## src/rtl/div_result_collector.sv

```systemverilog
// Result collector behind the pipelined non-restoring divider. It issues requests
// against a credit pool, applies the final remainder fix-up and divide-by-zero
// override, and queues results in a FWFT FIFO.
module div_result_collector #(
  parameter int LATENCY    = 5,
  parameter int FIFO_DEPTH = 4,
  parameter int TAG_W      = 4
) (
  input  logic             clk,
  input  logic             reset,
  input  logic             in_valid,
  output logic             in_ready,
  input  logic             in_mode,
  input  logic [15:0]      in_divisor,
  input  logic [TAG_W-1:0] in_tag,
  output logic             div_fire,
  input  logic [31:0]      div_result,
  output logic             out_valid,
  input  logic             out_ready,
  output logic [31:0]      out_data,
  output logic [TAG_W-1:0] out_tag,
  output logic             out_mode,
  output logic             out_dz
);
  localparam int PTR_W = $clog2(FIFO_DEPTH);
  localparam int CNT_W = $clog2(FIFO_DEPTH + LATENCY + 1);
  localparam int L     = LATENCY - 1;

  typedef struct packed {
    logic [31:0]      data;
    logic [TAG_W-1:0] tag;
    logic             mode;
    logic             dz;
  } res_t;

  // Side pipeline: stage L lines up with div_result
  logic [LATENCY-1:0]            vld_pipe_q;
  logic [LATENCY-1:0]            mode_pipe_q;
  logic [LATENCY-1:0][15:0]      dvs_pipe_q;
  logic [LATENCY-1:0][TAG_W-1:0] tag_pipe_q;

  always_ff @(posedge clk or posedge reset) begin
    if (reset) vld_pipe_q <= '0;
    else       vld_pipe_q <= {vld_pipe_q[LATENCY-2:0], div_fire};
  end

  always_ff @(posedge clk) begin
    mode_pipe_q <= {mode_pipe_q[LATENCY-2:0], in_mode};
    dvs_pipe_q  <= {dvs_pipe_q[LATENCY-2:0], in_divisor};
    tag_pipe_q  <= {tag_pipe_q[LATENCY-2:0], in_tag};
  end

  // Credit check uses registered state only
  logic [CNT_W-1:0] inflight;
  logic [PTR_W:0]   count_q, count_d;

  always_comb begin
    inflight = '0;
    for (int i = 0; i < LATENCY; i++)
      inflight = inflight + {{(CNT_W-1){1'b0}}, vld_pipe_q[i]};
  end

  assign in_ready = ({{(CNT_W-PTR_W-1){1'b0}}, count_q} + inflight) < CNT_W'(FIFO_DEPTH);
  assign div_fire = in_valid && in_ready;

  // Final correction of the raw divider result
  res_t        push_ent;
  logic [15:0] rem_fix;

  assign rem_fix = div_result[15:0] + dvs_pipe_q[L];

  always_comb begin
    push_ent      = '0;
    push_ent.tag  = tag_pipe_q[L];
    push_ent.mode = mode_pipe_q[L];
    if (dvs_pipe_q[L] == 16'd0) begin
      push_ent.data = 32'hFFFF_FFFF;
      push_ent.dz   = 1'b1;
    end else if (mode_pipe_q[L]) begin
      push_ent.data = {15'b0, div_result[16:0]};
    end else if (div_result[15]) begin
      push_ent.data = {16'b0, rem_fix};
    end else begin
      push_ent.data = {16'b0, div_result[15:0]};
    end
  end

  // FWFT result FIFO
  res_t             mem_q [FIFO_DEPTH];
  logic [PTR_W-1:0] wr_ptr_q, wr_ptr_d, rd_ptr_q, rd_ptr_d;
  logic             push, pop;

  assign push = vld_pipe_q[L];
  assign pop  = out_valid && out_ready;

  always_comb begin
    wr_ptr_d = wr_ptr_q;
    rd_ptr_d = rd_ptr_q;
    count_d  = count_q;
    if (push) wr_ptr_d = wr_ptr_q + 1'b1;
    if (pop)  rd_ptr_d = rd_ptr_q + 1'b1;
    case ({push, pop})
      2'b10:   count_d = count_q + 1'b1;
      2'b01:   count_d = count_q - 1'b1;
      default: count_d = count_q;
    endcase
  end

  always_ff @(posedge clk or posedge reset) begin
    if (reset) begin
      wr_ptr_q <= '0;
      rd_ptr_q <= '0;
      count_q  <= '0;
      for (int i = 0; i < FIFO_DEPTH; i++) mem_q[i] <= '0;
    end else begin
      wr_ptr_q <= wr_ptr_d;
      rd_ptr_q <= rd_ptr_d;
      count_q  <= count_d;
      if (push) mem_q[wr_ptr_q] <= push_ent;
    end
  end

  res_t head;
  assign head      = mem_q[rd_ptr_q];
  assign out_valid = (count_q != '0);
  assign out_data  = head.data;
  assign out_tag   = head.tag;
  assign out_mode  = head.mode;
  assign out_dz    = head.dz;

endmodule
```

## config.mk

```make
export PLATFORM = asap7
export DESIGN_NAME = div_result_collector
export DESIGN_NICKNAME = d
export VERILOG_FILES = /design/src/rtl/div_result_collector.sv
export SDC_FILE = /design/constraint.sdc
export NUM_CORES = 1
export LEC_CHECK = 0
export BUFFER_PORTS_ARGS = -buffer_cell BUFx3_ASAP7_75t_R
export CAP_MARGIN = 20
export CORE_MARGIN = 0.75
export CORE_UTILIZATION = 60
export CORNER = TC
export DETAILED_ROUTE_END_ITERATION = 12
export PLACE_DENSITY = 0.93
export SLEW_MARGIN = 20
export SYNTH_ARGS = -nofsm -noshare
export SYNTH_HDL_FRONTEND = slang
export SYNTH_SLANG_ARGS = --single-unit
```

## constraint.sdc

```tcl
# times in ps, capacitances in fF
create_clock -name clk -period 1200 [get_ports clk]
set_input_delay 120 -clock clk [delete_from_list [all_inputs] [get_ports clk]]
set_output_delay 120 -clock clk [all_outputs]
set_load 1 [all_outputs]
```

## asap7_excerpts/config.mk

```make
# Excerpt of asap7/config.mk
# A value set with ?= is a default, which the design's own settings replace.
export DONT_USE_CELLS          = *x1p*_ASAP7* *xp*_ASAP7*
export DONT_USE_CELLS          += SDF* ICG*
export IO_PLACER_H             ?= M4
export IO_PLACER_V             ?= M5
export PLACE_DENSITY ?= 0.60
export MIN_ROUTING_LAYER       ?= M2
export MIN_CLK_ROUTING_LAYER   ?= M4
export MAX_ROUTING_LAYER       ?= M7
```

## asap7_excerpts/tech.lef

```lef
# Excerpt of asap7/lef/asap7_tech_1x_201209.lef
LAYER M1
  TYPE ROUTING ;
  DIRECTION VERTICAL ;
  PITCH 0.036 ;
  WIDTH 0.018 ;
END M1
LAYER M2
  TYPE ROUTING ;
  DIRECTION HORIZONTAL ;
  WIDTH 0.018 ;
  PITCH 0.045 0.036 ;
END M2
LAYER M3
  TYPE ROUTING ;
  DIRECTION VERTICAL ;
  PITCH 0.036 ;
  WIDTH 0.018 ;
END M3
LAYER M4
  TYPE ROUTING ;
  DIRECTION HORIZONTAL ;
  PITCH 0.048 ;
  WIDTH 0.024 ;
END M4
LAYER M5
  TYPE ROUTING ;
  DIRECTION VERTICAL ;
  PITCH 0.048 ;
  WIDTH 0.024 ;
END M5
LAYER M6
  TYPE ROUTING ;
  DIRECTION HORIZONTAL ;
  PITCH 0.064 ;
  WIDTH 0.032 ;
END M6
LAYER M7
  TYPE ROUTING ;
  DIRECTION VERTICAL ;
  PITCH 0.064 ;
  WIDTH 0.032 ;
  TYPE ROUTING ;
  DIRECTION VERTICAL ;
END M7
# Excerpt of asap7/lef/asap7sc7p5t_28_R_1x_220121a.lef
SITE asap7sc7p5t
  CLASS CORE ;
  SIZE 0.054 BY 0.270 ;
END asap7sc7p5t
```

## asap7_excerpts/setRC.tcl

```tcl
# Excerpt of asap7/setRC.tcl
# kohm/um and fF/um, for estimates until the routed wires are extracted.
set_layer_rc -layer M2 -resistance 4.62311E-02 -capacitance 1.84542E-01
set_layer_rc -layer M3 -resistance 3.63251E-02 -capacitance 1.53955E-01
set_layer_rc -layer M4 -resistance 2.03083E-02 -capacitance 1.89434E-01
set_layer_rc -layer M5 -resistance 1.93005E-02 -capacitance 1.71593E-01
set_layer_rc -layer M6 -resistance 1.18619E-02 -capacitance 1.76146E-01
set_layer_rc -layer M7 -resistance 1.25311E-02 -capacitance 1.47030E-01
set_wire_rc -signal -resistance 3.23151E-02 -capacitance 1.73323E-01
set_wire_rc -clock -resistance 5.13971E-02 -capacitance 1.44549E-01
```

## asap7_excerpts/cells.lib

```liberty
/* An excerpt, not the whole library; the values are those that the flow read. It holds, for a
   selection of cell families, the type with the most total area after synthesis of the first run.
   It also covers part of the worst setup path after synthesis of the first run. Delay tables are
   given for some arcs of that path, cut to the rows and columns near its slews and loads. Where
   several tables fit an arc's edges, the slowest sets its delay; tables that set no delay on this
   path are left out. Further tables are examples, with their first few index points only. All files
   have the units and conditions of the first. Other cells, attributes and tables are omitted. */
/* asap7/lib/NLDM/asap7sc7p5t_AO_RVT_TT_nldm_211120.lib.gz */
library (asap7sc7p5t_AO_RVT_TT_nldm_211120) {
  delay_model : table_lookup;
  capacitive_load_unit (1,ff);
  leakage_power_unit : "1pW";
  time_unit : "1ps";
  voltage_unit : "1V";
  nom_temperature : 25;
  nom_voltage : 0.7;
  operating_conditions (PVT_0P7V_25C) {
    process : 1;
    temperature : 25;
    voltage : 0.7;
  }
  lu_table_template (delay_template_7x7_x1) {
    variable_1 : input_net_transition;
    variable_2 : total_output_net_capacitance;
  }
  cell (AO21x2_ASAP7_75t_R) {
    area : 0.10206;
    pin (Y) {
      direction : output;
      function : "(A1 * A2) + (B)";
      max_capacitance : 92.16;
      timing () {
        related_pin : "A2";
        timing_sense : positive_unate;
        timing_type : combinational;
        cell_fall (delay_template_7x7_x1) {
          index_1 ("10, 20");
          index_2 ("2.88, 5.76");
          values ( \
            "28.4278, 34.1788", \
            "31.4617, 37.1796" \
          );
        }
      }
    }
    pin (A1) {
      direction : input;
      capacitance : 0.556339;
      rise_capacitance : 0.556339;
      fall_capacitance : 0.548766;
    }
    pin (A2) {
      direction : input;
      capacitance : 0.5718;
      rise_capacitance : 0.5718;
      fall_capacitance : 0.571398;
    }
    pin (B) {
      direction : input;
      capacitance : 0.572446;
      rise_capacitance : 0.565206;
      fall_capacitance : 0.572446;
    }
  }
}
/* asap7/lib/NLDM/asap7sc7p5t_INVBUF_RVT_TT_nldm_220122.lib.gz */
library (asap7sc7p5t_INVBUF_RVT_TT_nldm_211120) {
  cell (INVx1_ASAP7_75t_R) {
    area : 0.04374;
    leakage_power () {
      value : 51.1588;
    }
    pin (Y) {
      direction : output;
      function : "!A";
      max_capacitance : 46.08;
    }
    pin (A) {
      direction : input;
      capacitance : 0.619928;
      rise_capacitance : 0.619928;
      fall_capacitance : 0.619647;
    }
  }
}
/* asap7/lib/NLDM/asap7sc7p5t_OA_RVT_TT_nldm_211120.lib.gz */
library (asap7sc7p5t_OA_RVT_TT_nldm_211120) {
  lu_table_template (delay_template_7x7_x1) {
    variable_1 : input_net_transition;
    variable_2 : total_output_net_capacitance;
  }
  cell (OA22x2_ASAP7_75t_R) {
    area : 0.1458;
    pin (Y) {
      direction : output;
      function : "(A1 * B1) + (A1 * B2) + (A2 * B1) + (A2 * B2)";
      max_capacitance : 92.16;
      timing () {
        related_pin : "A2";
        timing_sense : positive_unate;
        timing_type : combinational;
        when : "(!A1 * B1 * !B2)";
        cell_fall (delay_template_7x7_x1) {
          index_1 ("40, 80, 160");
          index_2 ("1.44, 2.88, 5.76");
          values ( \
            "35.2865, 38.9558, 44.9234", \
            "44.3529, 48.2427, 54.4526", \
            "56.8215, 61.106, 67.6718" \
          );
        }
      }
    }
    pin (A1) {
      direction : input;
      capacitance : 0.547235;
      rise_capacitance : 0.540577;
      fall_capacitance : 0.547235;
    }
    pin (A2) {
      direction : input;
      capacitance : 0.585863;
      rise_capacitance : 0.585863;
      fall_capacitance : 0.585277;
    }
    pin (B1) {
      direction : input;
      capacitance : 0.500152;
      rise_capacitance : 0.500072;
      fall_capacitance : 0.500152;
    }
    pin (B2) {
      direction : input;
      capacitance : 0.554659;
      rise_capacitance : 0.554659;
      fall_capacitance : 0.547861;
    }
  }
}
/* asap7/lib/NLDM/asap7sc7p5t_SEQ_RVT_TT_nldm_220123.lib */
library (asap7sc7p5t_SEQ_RVT_TT_nldm_220123) {
  power_lut_template (passive_power_template_7x1) {
    variable_1 : input_transition_time;
  }
  cell (DFFASRHQNx1_ASAP7_75t_R) {
    area : 0.37908;
    leakage_power () {
      value : 288.555;
    }
    pin (QN) {
      direction : output;
      function : "IQN";
      max_capacitance : 46.08;
    }
    pin (CLK) {
      direction : input;
      capacitance : 0.462899;
      rise_capacitance : 0.462899;
      fall_capacitance : 0.461096;
      internal_power () {
        when : "(!D * !RESETN * !SETN * !QN)";
        rise_power (passive_power_template_7x1) {
          index_1 ("5, 10, 20");
          values ( \
            "0.267014, 0.264108, 0.259228" \
          );
        }
      }
    }
    pin (D) {
      direction : input;
      capacitance : 0.561679;
      rise_capacitance : 0.561679;
      fall_capacitance : 0.558755;
    }
    pin (RESETN) {
      direction : input;
      capacitance : 0.73979;
      rise_capacitance : 0.73979;
      fall_capacitance : 0.737324;
    }
    pin (SETN) {
      direction : input;
      capacitance : 1.07945;
      rise_capacitance : 1.07724;
      fall_capacitance : 1.07945;
    }
    ff (IQN,IQNN) {
      clear : "!SETN";
      clocked_on : "CLK";
      next_state : "!D";
      preset : "!RESETN";
    }
  }
}
/* asap7/lib/NLDM/asap7sc7p5t_SIMPLE_RVT_TT_nldm_211120.lib.gz */
library (asap7sc7p5t_SIMPLE_RVT_TT_nldm_211120) {
  lu_table_template (delay_template_7x7_x1) {
    variable_1 : input_net_transition;
    variable_2 : total_output_net_capacitance;
  }
  cell (AND4x2_ASAP7_75t_R) {
    area : 0.11664;
    pin (Y) {
      direction : output;
      function : "(A * B * C * D)";
      max_capacitance : 92.16;
      timing () {
        related_pin : "A";
        timing_sense : positive_unate;
        timing_type : combinational;
        cell_fall (delay_template_7x7_x1) {
          index_1 ("20, 40, 80");
          index_2 ("2.88, 5.76");
          values ( \
            "24.8031, 29.8587", \
            "30.7941, 36.0345", \
            "38.8537, 44.294" \
          );
        }
      }
    }
    pin (A) {
      direction : input;
      capacitance : 0.594102;
      rise_capacitance : 0.593134;
      fall_capacitance : 0.594102;
    }
    pin (B) {
      direction : input;
      capacitance : 0.551155;
      rise_capacitance : 0.551155;
      fall_capacitance : 0.540222;
    }
    pin (C) {
      direction : input;
      capacitance : 0.548683;
      rise_capacitance : 0.548683;
      fall_capacitance : 0.536434;
    }
    pin (D) {
      direction : input;
      capacitance : 0.565816;
      rise_capacitance : 0.565816;
      fall_capacitance : 0.553128;
    }
  }
  cell (FAx1_ASAP7_75t_R) {
    area : 0.20412;
    pin (CON) {
      direction : output;
      function : "(!A * !B) + (!A * !CI) + (!B * !CI)";
      max_capacitance : 46.08;
      timing () {
        related_pin : "CI";
        timing_sense : negative_unate;
        timing_type : combinational;
        when : "(A * !B)";
        cell_fall (delay_template_7x7_x1) {
          index_1 ("20, 40, 80");
          index_2 ("1.44, 2.88");
          values ( \
            "23.1991, 31.6901", \
            "29.6789, 38.1638", \
            "38.7484, 50.0536" \
          );
        }
      }
    }
    pin (SN) {
      direction : output;
      function : "(A * B * !CI) + (A * !B * CI) + (!A * B * CI) + (!A * !B * !CI)";
      max_capacitance : 46.08;
    }
    pin (A) {
      direction : input;
      capacitance : 1.82696;
      rise_capacitance : 1.82329;
      fall_capacitance : 1.82696;
    }
    pin (B) {
      direction : input;
      capacitance : 1.99671;
      rise_capacitance : 1.99586;
      fall_capacitance : 1.99671;
    }
    pin (CI) {
      direction : input;
      capacitance : 1.49446;
      rise_capacitance : 1.4923;
      fall_capacitance : 1.49446;
    }
  }
  cell (NAND2x1_ASAP7_75t_R) {
    area : 0.08748;
    leakage_power () {
      value : 91.2355;
    }
    pin (Y) {
      direction : output;
      function : "(!A) + (!B)";
      max_capacitance : 46.08;
    }
    pin (A) {
      direction : input;
      capacitance : 0.990183;
      rise_capacitance : 0.990183;
      fall_capacitance : 0.953971;
    }
    pin (B) {
      direction : input;
      capacitance : 0.990331;
      rise_capacitance : 0.988843;
      fall_capacitance : 0.990331;
    }
  }
  cell (OR4x1_ASAP7_75t_R) {
    area : 0.10206;
    pin (Y) {
      direction : output;
      function : "(A) + (B) + (C) + (D)";
      max_capacitance : 46.08;
      timing () {
        related_pin : "B";
        timing_sense : positive_unate;
        timing_type : combinational;
        cell_fall (delay_template_7x7_x1) {
          index_1 ("5, 10, 20");
          index_2 ("0.72, 1.44");
          values ( \
            "34.338, 38.4063", \
            "35.3552, 39.434", \
            "37.5363, 41.6042" \
          );
        }
      }
    }
    pin (A) {
      direction : input;
      capacitance : 0.596175;
      rise_capacitance : 0.596175;
      fall_capacitance : 0.592498;
    }
    pin (B) {
      direction : input;
      capacitance : 0.551855;
      rise_capacitance : 0.541074;
      fall_capacitance : 0.551855;
    }
    pin (C) {
      direction : input;
      capacitance : 0.547777;
      rise_capacitance : 0.537029;
      fall_capacitance : 0.547777;
    }
    pin (D) {
      direction : input;
      capacitance : 0.567232;
      rise_capacitance : 0.554792;
      fall_capacitance : 0.567232;
    }
  }
}
```

## Word-level counts from Yosys, hierarchy flattened

Cells that the tools add are included.

- Word-level logic and storage cells: 66
- Output and inout bits: 41
- Input port bits: 57
- Bits in registers: 269

- Add/subtract/negate cells: 10
- Bitwise operators: 2
- Mux-type cells: 11
- Equal/unequal tests: 2
- Order comparisons: 4
- Reductions and logical operators: 6

Operators by type and width:

| operator | number |
|---|---|
| bitwise mux 152 bit | 1 |
| two-way mux 38 bit | 3 |
| binary-select mux 38 bit (select 2 bit) | 1 |
| demux 38 bit (select 2 bit) | 1 |
| two-way mux 32 bit | 1 |
| two-way mux 17 bit | 1 |
| adder 16 bit | 1 |
| zero test 16 bit | 1 |
| two-way mux 16 bit | 1 |
| greater-or-equal comparator 3 bit, second input constant | 2 |
| NOT 2 -> 3 bit | 2 |
| one-hot mux 3 bit (2 select lines) | 1 |
| adder 2 x 1 -> 2 bit, second input constant | 2 |
| adder 3 x 1 -> 4 bit | 1 |
| adder 3 x 4 -> 4 bit | 1 |
| adder 4 x 1 -> 4 bit | 1 |
| < comparator 4 x 3 -> 1 bit, second input constant | 1 |
| adder 2 x 1 -> 3 bit | 1 |
| adder 3 x 1 -> 3 bit, second input constant | 1 |
| logical AND 1 bit | 3 |
| < comparator 3 x 1 -> 1 bit, second input constant | 1 |
| nonzero test 3 bit | 1 |
| subtractor 3 x 1 -> 3 bit, second input constant | 1 |
| adder 1 x 1 -> 2 bit | 1 |
| 4 further kinds | 4 |

## Longest topological paths before layout

Gate-level depths: netlist of the first run.

- Depth in word-level cells: 7
- Depth in mapped cells: 11
- Depth with buffers taken out: 11

## Least setup slack after synthesis of the first run

No wires, ideal clock.

- Path kind: input-to-reg
- From: input div_result[0]
- To: register mem_q[134] (netlist name)
- Path slack: 762.5 ps
- Buffers on the path: 0
- Library setup time: 27.7 ps
- Arrival: 409.8 ps
- Data required time: 1172.3 ps
- Cell stages on the path: 10
- Cell sequence: NAND2x1 -> FAx1 -> OA22x2 -> AO221x1 -> AND4x2 -> AO21x2 -> OR4x1 -> OA211x2 -> XOR2x2 -> AOI22x1

- Word-level cells in the longest chain between the ends: 5

Ends and longest elaborated chain:

| what | RTL line | source |
|---|---|---|
| start, declared | 17 | `input logic [31:0] div_result,` |
| adder 16 bit | 70 | `assign rem_fix = div_result[15:0] + dvs_pipe_q[L];` |
| two-way mux 16 bit | 81 | `end else if (div_result[15]) begin` |
| two-way mux 17 bit | 79 | `end else if (mode_pipe_q[L]) begin` |
| two-way mux 32 bit | 76 | `if (dvs_pipe_q[L] == 16'd0) begin` |
| bitwise mux 152 bit | 119 | `if (push) mem_q[wr_ptr_q] <= push_ent;` |
| end signal, assigned by index | 119 |  |
| end, declared | 89 | `res_t mem_q [FIFO_DEPTH];` |

Every way passes these cells.
A chain may end at the register's enable or synchronous reset.

## Worst setup path in the final report of the first run

- From: register rd_ptr_q[1]
- To: output out_data[22]

- Word-level cells in the longest chain between the ends: 4

Ends and longest elaborated chain:

| what | RTL line | source |
|---|---|---|
| start, declared | 90 | `logic [PTR_W-1:0] wr_ptr_q, wr_ptr_d, rd_ptr_q, rd_ptr_d;` |
| start signal, assigned | 117 | `rd_ptr_q <= rd_ptr_d;` |
| NOT 2 -> 3 bit (implied by the code) | 124 | `assign head = mem_q[rd_ptr_q];` |
| binary-select mux 38 bit (select 2 bit) | 124 |  |
| two-way mux 38 bit (implied by the code) (2 in series) | 124 |  |
| end, declared | 20 | `output logic [31:0] out_data,` |

Every way passes these cells. The select of a mux whose other input is x is not followed.

## The excerpt's cells in the synthesized netlist of the first run

Instances and area:

| cell type | number | area (sq um) |
|---|---|---|
| DFFASRHQNx1 | 104 | 39.424 |
| NAND2x1 | 86 | 7.523 |
| INVx1 | 160 | 6.998 |
| FAx1 | 1 | 0.204 |
| OA22x2 | 1 | 0.146 |
| AND4x2 | 1 | 0.117 |
| AO21x2 | 1 | 0.102 |
| OR4x1 | 1 | 0.102 |
| types not in the excerpt (31) | 538 | 76.093 |
| total | 893 | 130.710 |

## Worst setup path after synthesis of the first run, arc by arc

No wires, ideal clock.

- Path kind: input-to-reg
- Input arrival: 120.0 ps

Arc by arc:

| cell type | arc | edges | slew at the input (ps) | fanout | load capacitance (fF) | cell delay (ps) |
|---|---|---|---|---|---|---|
| NAND2x1 | B -> Y | fall -> rise | 0.0 | 1 | 1.49 | 10.0 |
| FAx1 | CI -> CON | rise -> fall | 21.6 | 4 | 2.33 | 29.0 |
| OA22x2 | A2 -> Y | fall -> fall | 47.8 | 2 | 1.05 | 36.1 |
| AO221x1 | B2 -> Y | fall -> fall | 11.5 | 3 | 2.25 | 36.1 |
| AND4x2 | A -> Y | fall -> fall | 22.2 | 4 | 3.13 | 25.9 |
| AO21x2 | A2 -> Y | fall -> fall | 14.6 | 4 | 3.16 | 30.4 |
| OR4x1 | B -> Y | fall -> fall | 17.1 | 1 | 0.39 | 35.0 |
| OA211x2 | B -> Y | fall -> fall | 12.0 | 1 | 0.96 | 36.2 |
| XOR2x2 | B -> Y | fall -> fall | 14.0 | 4 | 4.49 | 35.6 |
| AOI22x1 | B2 -> Y | fall -> rise | 21.9 | 1 | 0.56 | 15.6 |

- Arrival: 409.8 ps
- Data required time: 1172.3 ps
- Path slack: 762.5 ps

==> results of run 1 <==
[per-layer routing]
layer  vias up  wire length (um)  part of all wire
M1        3063                 -                 -
M4          59               260              0.13
M3         460              1084              0.52
M2        4276               675              0.33
M6           0                 0                 0
M7           -                 0                 0
M5           0                49             0.024
[cell usage in the layout, fill, tap and decap left out, types with 2 or more instances in the layout]
master	instances
BUFx4	4
NOR2x1	31
AND2x2	31
AO221x1	3
BUFx3	88
OA31x2	4
OR2x2	11
XNOR2x2	29
DFFASRHQNx1	104
NAND2x1	86
INVx2	2
AND3x1	15
INVx3	4
AND5x1	2
TIEHIx1	104
OAI21x1	4
BUFx8	20
AO21x1	67
AO22x1	3
BUFx4f	4
AOI211x1	3
MAJx2	10
INVx1	163
AOI22x1	24
OA211x2	32
XOR2x2	6
AOI21x1	17
AND4x1	5
BUFx2	6
OR3x1	18
DFFHQNx1	105
OA21x2	57
[flip-flops by register name (all words and copies together) (netlist names)]
signal,flops
mem_q,92
dvs_pipe_q,80
tag_pipe_q,16
mode_pipe_q,5
vld_pipe_q,5
push_ent,4
count_q,3
rd_ptr_q,2
wr_ptr_q,2
[metrics by stage]
stage / total power [mW] / area (um2) / hold slack (ps) / setup WS, ps / utilization
after floorplan: 0.6034 / 135.2 / 42.40 / 762.5 / -
after global placement: 0.6674 / 142.5 / 42.44 / 730.1 / 0.6631
after detailed placement: 0.6751 / 142.5 / 42.67 / 726.0 / 0.6631
after CTS: 0.8129 / 147.7 / 22.62 / 689.6 / 0.6869
after global routing: 0.8395 / 147.7 / 19.33 / 659.9 / 0.6869
final: 0.8110 / 147.7 / 26.13 / 669.2 / 0.6869
[final timing paths]
kind	start	to	slack [ps]
min in group asynchronous	reset	mem_q[60]$_DFFE_PP0P_	37
worst min register to register	dvs_pipe_q[63]$_DFF_P_	dvs_pipe_q[79]$_DFF_P_	37
worst min-delay path	in_mode	mode_pipe_q[0]$_DFF_P_	26
max in group asynchronous	reset	mem_q[124]$_DFFE_PP0P_	1000
worst max-delay path	rd_ptr_q[1]$_DFFE_PP0P_	out_data[22]	669
worst max register to register	dvs_pipe_q[64]$_DFF_P_	mem_q[58]$_DFFE_PP0P_	765
[critical path: stages (launching register included)]
cell	delay (ps)
DFFASRHQNx1	61
BUFx6f	43
NAND2x1	40
OA211x2	33
AO21x1	56
BUFx3	35
[kinds of logic after synthesis]
family,Yosys count,share of synthesized area
fa+ha+maj,11,0.01160
buf+inv,214,0.08344
compound gates,219,0.1862
other cells,1,0.0003346
xor+xnor,36,0.04428
simple gates,203,0.1383
flops,209,0.5359
[power by group]
part	switching [mW]	internal, mW
logic	0.149	0.189
clock network	0.0667	0.0742
registers	0.0462	0.286
[cell type report]
class,instances,share of cell area
flip-flops and latches,209,0.4744
multi-input cells,469,0.3367
repair buffers,89,0.05313
inverters,163,0.04888
clock buffers,34,0.03259
tie cells,104,0.03081
well taps,108,0.02133
clock inverters,6,0.002172
==> impl_metrics.tcl, run 1 <==
set metrics [dict create \
    drt-total-wl_um 2070 \
    fillers 1017 \
    grt_util_m2 0.2128 \
    cts_hold_buf 0 \
    nNetsFinal 1117 \
    grt-ovfl-total 0 \
    cts_setup_buffers 0 \
    clockRootBuffer "BUFx4" \
    synth_top_area_frac 0.3016 \
    fin_crit_sh 0.4423 \
    min_path_cells 1 \
    track_usage 0.09704 \
    htree_levels 1 \
    max-vdd-ir-drop_uv 2391 \
    netlist_instances 893 \
    grt_use_m3 0.2127 \
    synth.avg_cell_area_um2 0.1464 \
    clk_pin_slew_ps 17 \
    grt_use_m4 0.02899 \
    syn_to_final_growth_pct 12.96 \
    power_density_nw_per_um2 5493 \
    synth_ff_type "DFFHQNx1" \
    yosysWarnings 1 \
    grt_setup_unrepaired "false" \
    rows 54 \
    ant_nets 0 \
    route.vias.total 7858 \
    detail_route.iter0.violations 181 \
    drt_pass1_iterations 4 \
    min_path_type "input pin to register" \
    max_cap_viol_count 0 \
    worst_pin_slew_ps 253.3 \
    crit_fanout 93 \
    yosysMostFrequentCell "INVx1" \
    grt_max_degree 94 \
    endpoint_kind "output pin" \
    multiInputGateArea_um2 49.72 \
    timing.final.crit_period_ps 530.8 \
    synth_seq_area_share 0.5359 \
    cts.sink_count 209 \
    tns_ps 0 \
    ctsResizeCount 0 \
    worstSetupStartpointType "register" \
    n_antenna_cell 0 \
    worstPathArrival_ps 411 \
    seq_area_um2 70.04 \
    dp_hpwl_um 1472 \
    slew_viol_final 0 \
    async_flop_share 0.4976 \
    synth_cell_types 39 \
    path_class "register to output pin" \
    globalplace.congestion 0.5764 \
    dieArea_um2 264.4 \
    grt_first_pass_wirelength_um 3419 \
    core_area_um2 214.9 \
    power_leakage_nw 102.7 \
    tritoncts "built" \
    ys_ff_latch 209 \
    synthesis.area_um2 130.7 \
    drc 0 \
    initial_core_util 0.6081 \
    die_h_um 16.26 \
    layout-drive-gt1-share 0.2914 \
    viasPerCell 6.648 \
    tritoncts.num_buffers 23 \
    r2r_cells 11 \
    clk_latency_ps 94 \
    maxSlewHeadroom 0.2084 \
    pin_count 98 \
    yosysTopAreaCell "DFFASRHQNx1" \
    synthTopCellsByArea "DFFASRHQNx1, DFFHQNx1, NAND2x1" \
    dp_cells 1142 \
    synth_commonest_cells "INVx1, DFFHQNx1, DFFASRHQNx1" \
    required_ps 1080 \
    clock-skew-final_ps 6.333 \
    run_status "complete, no violations" \
    setup_violations 0 \
    top_usage_layer "M2" \
    port_buffers 82 \
    die_x_um 16.26 \
    grt_pass1_vias 7507 \
    clock.fmax_mhz 1884 \
    clockBufferDepth 3 \
    avgRoutedWirePerCell_um 1.751 \
    finalHoldViolations 0 \
    instances_no_fill 1182 \
]
No activity file was read; power rests on OpenSTA's default activity.
==> inputs of run 2 (changes only) <==
- CORE_UTILIZATION: 60 -> 59
- PLACE_DENSITY: 0.93 -> 0.92
- clock period: 1200 -> 510 ps (I/O delays scaled with it)
==> run 2 against run 1 <==
Against the previous run:
- critical path depth decreased by 1
- critical endpoint is now out_data[24]
- setup slack got worse by 610 ps
- sequential share of layout area decreased by 2.3 points
- largest cell class unchanged
==> impl_metrics.tcl, run 2 (synthesis gave the netlist of run 1 again) <==
set metrics [dict create \
    run_status "complete, no violations" \
    detail_route.iter0.violations 206 \
    final_util 0.7170 \
    required_ps 459 \
    max-vdd-ir-drop_uv 7379 \
    worstSetupStartpointType "register" \
    power_density_nw_per_um2 12860 \
    grt_first_pass_wirelength_um 3791 \
    syn_to_final_growth_pct 18.76 \
    tritoncts.num_buffers 24 \
    crit_path_cell_trace "INVx1 > OA211x2 > AO21x1 > BUFx3" \
    path_class "register to output pin" \
    whs_ps 2.261 \
    layout_common_cells "INVx1, DFFHQNx1, DFFASRHQNx1, TIEHIx1, BUFx3" \
    clock-skew-final_ps 9.264 \
    max_cap_viol_count 0 \
    power.total_mw 1.996 \
    cts.sink_count 209 \
    place_ws_ps 94.25 \
    grt_pass1_vias 7972 \
    rows 54 \
    largest_reg_flops 92 \
    crit_buf_inv 2 \
    finalInstanceArea_um2 155.2 \
    r2r_setup_slack_ps 86 \
    grt_setup_unrepaired "false" \
    nNetsFinal 1196 \
    route.vias.total 8407 \
    clk_pin_slew_ps 16 \
    core_area_um2 216.5 \
    min_path_type "input pin to register" \
    power_switching_mw 0.6351 \
    clock.fmax_mhz 2227 \
    ant_nets 0 \
    endpoint_kind "output pin" \
    worstPathArrival_ps 398 \
    crit_family "compound AO/OA/AOI/OAI gates" \
    setup_violations 0 \
    fillers 953 \
    min_path_cells 3 \
    dp_hpwl_um 1527 \
    drt_pass1_iterations 4 \
    port_buffers 82 \
    maxSlewHeadroom 0.4733 \
    clockBufferDepth 3 \
    track_usage 0.1085 \
    viasPerCell 6.651 \
    hold_end "mem_q[92]$_DFFE_PP0P_" \
    top_register "mem_q" \
    clockRootBuffer "BUFx4" \
    placed_area_um2 142.9 \
    grt-ovfl-total 0 \
    htree_levels 1 \
    r2r-start "dvs_pipe_q[64]$_DFF_P_" \
    cts_hold_buf 67 \
    r2r-end "mem_q[58]$_DFFE_PP0P_" \
    finalWorstSetupSlack_ps 60.96 \
    pin_count 98 \
    initial_core_util 0.6037 \
    cp_slowest_stage_delay_ps 76 \
    instances_no_fill 1264 \
    switching_share 0.3183 \
    tritoncts "built" \
    layout-drive-gt1-share 0.3452 \
    r2r_cells 11 \
    dieArea_um2 268.4 \
    power_frac_comb 0.406 \
    cts_setup_buffers 0 \
    n_antenna_cell 0 \
    fin_crit_sh 0.8805 \
    p_seq_frac 0.393 \
    timing.final.crit_period_ps 449.0 \
    cp_num_cells 4 \
    slew_viol_final 0 \
    globalplace.congestion 0.5939 \
    wl_m4_um 274 \
    die_h_um 16.38 \
    crit_fanout 24 \
    tns_ps 0 \
    avgRoutedWirePerCell_um 1.846 \
    drt-total-wl_um 2333 \
    finalHoldViolations 0 \
    die_x_um 16.38 \
    hp-start "div_result[10]" \
    internal-power_mw 1.360 \
    grt_max_degree 80 \
    power_leakage_nw 111.4 \
    clk_latency_ps 97 \
    ctsResizeCount 0 \
    layout_commonest_cell "INVx1" \
    drc 0 \
    top_regs "mem_q: 92 flops, dvs_pipe_q: 80 flops, tag_pipe_q: 16 flops" \
    worst_pin_slew_ps 168.6 \
    wl_m2_um 728 \
    critPathSlowestCell "OA211x2" \
    dr_wl_m3_um 1276 \
    pwr-share-clk 0.201 \
    dp_cells 1147 \
]
run 2: how the worst max path moves through the flow:
stage | start | end | slack [ps]
2_1_floorplan | dvs_pipe_q[64]$_DFF_P_ | mem_q[134]$_DFFE_PP0P_ | 109
3_3_place_gp | dvs_pipe_q[64]$_DFF_P_ | mem_q[134]$_DFFE_PP0P_ | 98
3_5_place_dp | dvs_pipe_q[64]$_DFF_P_ | mem_q[20]$_DFFE_PP0P_ | 94
4_1_cts | rd_ptr_q[0]$_DFFE_PP0P_ | out_data[30] | 60
5_1_grt | rd_ptr_q[0]$_DFFE_PP0P_ | out_data[18] | 43
6_report | rd_ptr_q[0]$_DFFE_PP0P_ | out_data[24] | 61
run 2: metal layers:
layer	global-route usage	share of wire
M3	0.2502	0.55
M7	0	0
M2	0.2326	0.31
M6	0	0
M5	0.01694	0.023
M4	0.02534	0.12
run 2: worst min-delay path: stages:
cell     delay [ps]
BUFx3            17
XNOR2x2          31
AOI22x1          12
run 2: cell type report:
cell class | count | area (um2) | area share
sequential | 209 | 70.04 | 0.4512
multi-input combinational | 469 | 49.72 | 0.3203
timing repair buffer | 167 | 14.04 | 0.09045
inverter | 163 | 7.217 | 0.04649
clock buffer | 44 | 6.517 | 0.04198
tie | 104 | 4.549 | 0.02930
tap | 108 | 3.149 | 0.02029
run 2: power groups by stage:
stage                     clock network (mW)  logic, mW  registers [mW]
after floorplan                            0      0.643           0.776
after global placement                     0      0.781           0.792
after detailed placement                   0      0.797           0.796
after CTS                              0.401      0.809           0.784
after global routing                   0.417      0.852           0.793
final                                  0.401      0.810           0.785
==> inputs of run 3 (changes only) <==
--- a/config.mk
+++ b/config.mk
@@ -10,6 +10,6 @@
 export CORE_MARGIN = 0.75
-export CORE_UTILIZATION = 59
+export CORE_UTILIZATION = 45
 export CORNER = TC
 export DETAILED_ROUTE_END_ITERATION = 12
-export PLACE_DENSITY = 0.92
+export PLACE_DENSITY = 0.76
 export SLEW_MARGIN = 20
==> constraint.sdc (replaced) <==
# times in ps, capacitances in fF
create_clock -name clk -period 510 [get_ports clk]
set_input_delay 25.5 -clock clk [delete_from_list [all_inputs] [get_ports clk]]
set_output_delay 25.5 -clock clk [all_outputs]
set_load 1 [all_outputs]
==> run 3 against run 2 <==
Against the previous run:
- worst hold slack worse by 1.5 ps
- critical path depth grew 7
- clock-buffer cell count decreased by 1
- combinational power hardly changed
==> impl_metrics.tcl, run 3 (synthesis gave the netlist of run 1 again) <==
set metrics [dict create \
    grt_max_degree 105 \
    internal-power_mw 1.354 \
    clockRootBuffer "BUFx4" \
    pin_count 98 \
    viasPerCell 6.200 \
    timing.final.crit_period_ps 429.7 \
    cts_hold_buf 128 \
    switching_share 0.3174 \
    track_usage 0.08371 \
    max-vdd-ir-drop_uv 3633 \
    largest_reg_flops 92 \
    power_switching_mw 0.6293 \
    power_density_nw_per_um2 12480 \
    ctsResizeCount 0 \
    htree_levels 1 \
    ant_nets 0 \
    instances_no_fill 1333 \
    drt_pass1_iterations 4 \
    layout_commonest_cell "INVx1" \
    globalplace.congestion 0.5601 \
    whs_ps 0.7660 \
    clock-skew-final_ps 9.271 \
    die_x_um 18.54 \
    pwr-share-clk 0.195 \
    avgRoutedWirePerCell_um 1.738 \
    clock.fmax_mhz 2327 \
    fillers 1305 \
    max_cap_viol_count 0 \
    place_ws_ps 89.85 \
    clockBufferDepth 3 \
    port_buffers 82 \
    dieArea_um2 343.8 \
    required_ps 579 \
    initial_core_util 0.4590 \
    setup_violations 0 \
    worstPathArrival_ps 498 \
    finalWorstSetupSlack_ps 80.31 \
    grt-ovfl-total 0 \
    n_antenna_cell 0 \
    clk_pin_slew_ps 17 \
    finalHoldViolations 0 \
    finalInstanceArea_um2 159.0 \
    maxSlewHeadroom 0.3597 \
    detail_route.iter0.violations 181 \
    slew_viol_final 0 \
    tritoncts.num_buffers 24 \
    placed_area_um2 143.4 \
    tritoncts "built" \
    dp_cells 1161 \
    power_frac_comb 0.407 \
    nNetsFinal 1249 \
    worst_pin_slew_ps 204.9 \
    drt-total-wl_um 2317 \
    endpoint_kind "register" \
    rows 62 \
    clk_latency_ps 96 \
    crit_fanout 4 \
    grt_pass1_vias 7965 \
    tns_ps 0 \
    layout-drive-gt1-share 0.3739 \
    min_path_type "input pin to asynchronous set/reset pin" \
    p_seq_frac 0.397 \
    run_status "complete, no violations" \
    top_regs "mem_q: 92 flops, dvs_pipe_q: 80 flops, tag_pipe_q: 16 flops" \
    worstSetupStartpointType "register" \
    grt_setup_unrepaired "false" \
    layout_common_cells "INVx1, BUFx2, DFFHQNx1" \
    cts_setup_buffers 0 \
    top_register "mem_q" \
    final_util 0.5582 \
    fin_crit_sh 0.8425 \
    path_class "register to register" \
    grt_first_pass_wirelength_um 3783 \
    cts.sink_count 209 \
    core_area_um2 284.7 \
    route.vias.total 8265 \
    power.total_mw 1.983 \
    die_h_um 18.54 \
    power_leakage_nw 113.9 \
    drc 0 \
    syn_to_final_growth_pct 21.61 \
    dp_hpwl_um 1465 \
]
-- run 3: power by group through the flow --
| stage | clock, mW | combinational [mW] | sequential [mW] |
|---|---|---|---|
| 2_1_floorplan | 0 | 0.643 | 0.776 |
| 3_3_place_gp | 0 | 0.782 | 0.797 |
| 3_5_place_dp | 0 | 0.792 | 0.800 |
| 4_1_cts | 0.391 | 0.812 | 0.788 |
| 5_1_grt | 0.407 | 0.852 | 0.797 |
| 6_report | 0.387 | 0.808 | 0.788 |
-- run 3: layout make-up --
| class | instances | area, um2 | area share |
|---|---|---|---|
| Sequential cell | 209 | 70.04 | 0.4407 |
| Multi-Input combinational cell | 469 | 49.72 | 0.3128 |
| Timing Repair Buffer | 220 | 17.55 | 0.1104 |
| Inverter | 163 | 7.217 | 0.04540 |
| Clock buffer | 43 | 6.182 | 0.03889 |
| Tie cell | 104 | 4.549 | 0.02862 |
| Tap cell | 124 | 3.616 | 0.02275 |
| Clock inverter | 1 | 0.07290 | 0.0004586 |
-- run 3: per-layer routing --
layer,wire (um),up-vias,share of wire,track usage
M7,0,-,0,0
M6,0,0,0,0
M5,66,0,0.028,0.01735
M4,209,67,0.090,0.01900
M3,1198,406,0.52,0.1818
M2,842,4462,0.36,0.1882
M1,-,3330,-,-
-- run 3: critical path, cell delays in order (launching register included) --
cell and delay, ps:
DFFHQNx1 66, INVx1 20, NAND2x1 20, FAx1 31, OA22x2 38, AO221x1 38, AND4x2 28, AO21x2 32
OR4x1 37, OA211x2 37, XOR2x2 37, AOI22x1 18
-- run 3: path summary, 6_finish.rpt --
check	cells past startpoint	from	slack, ps	to
max	11	dvs_pipe_q[64]$_DFF_P_	80	mem_q[96]$_DFFE_PP0P_
min	5	reset	0.8	mem_q[117]$_DFFE_PP0P_
max reg2reg	11	dvs_pipe_q[64]$_DFF_P_	80	mem_q[96]$_DFFE_PP0P_
min reg2reg	1	tag_pipe_q[14]$_DFF_P_	38	push_ent[4]$_DFF_P_
max in group asynchronous	5	reset	444	mem_q[131]$_DFFE_PP0P_
min in group clk	4	div_result[11]	5	mem_q[55]$_DFFE_PP0P_
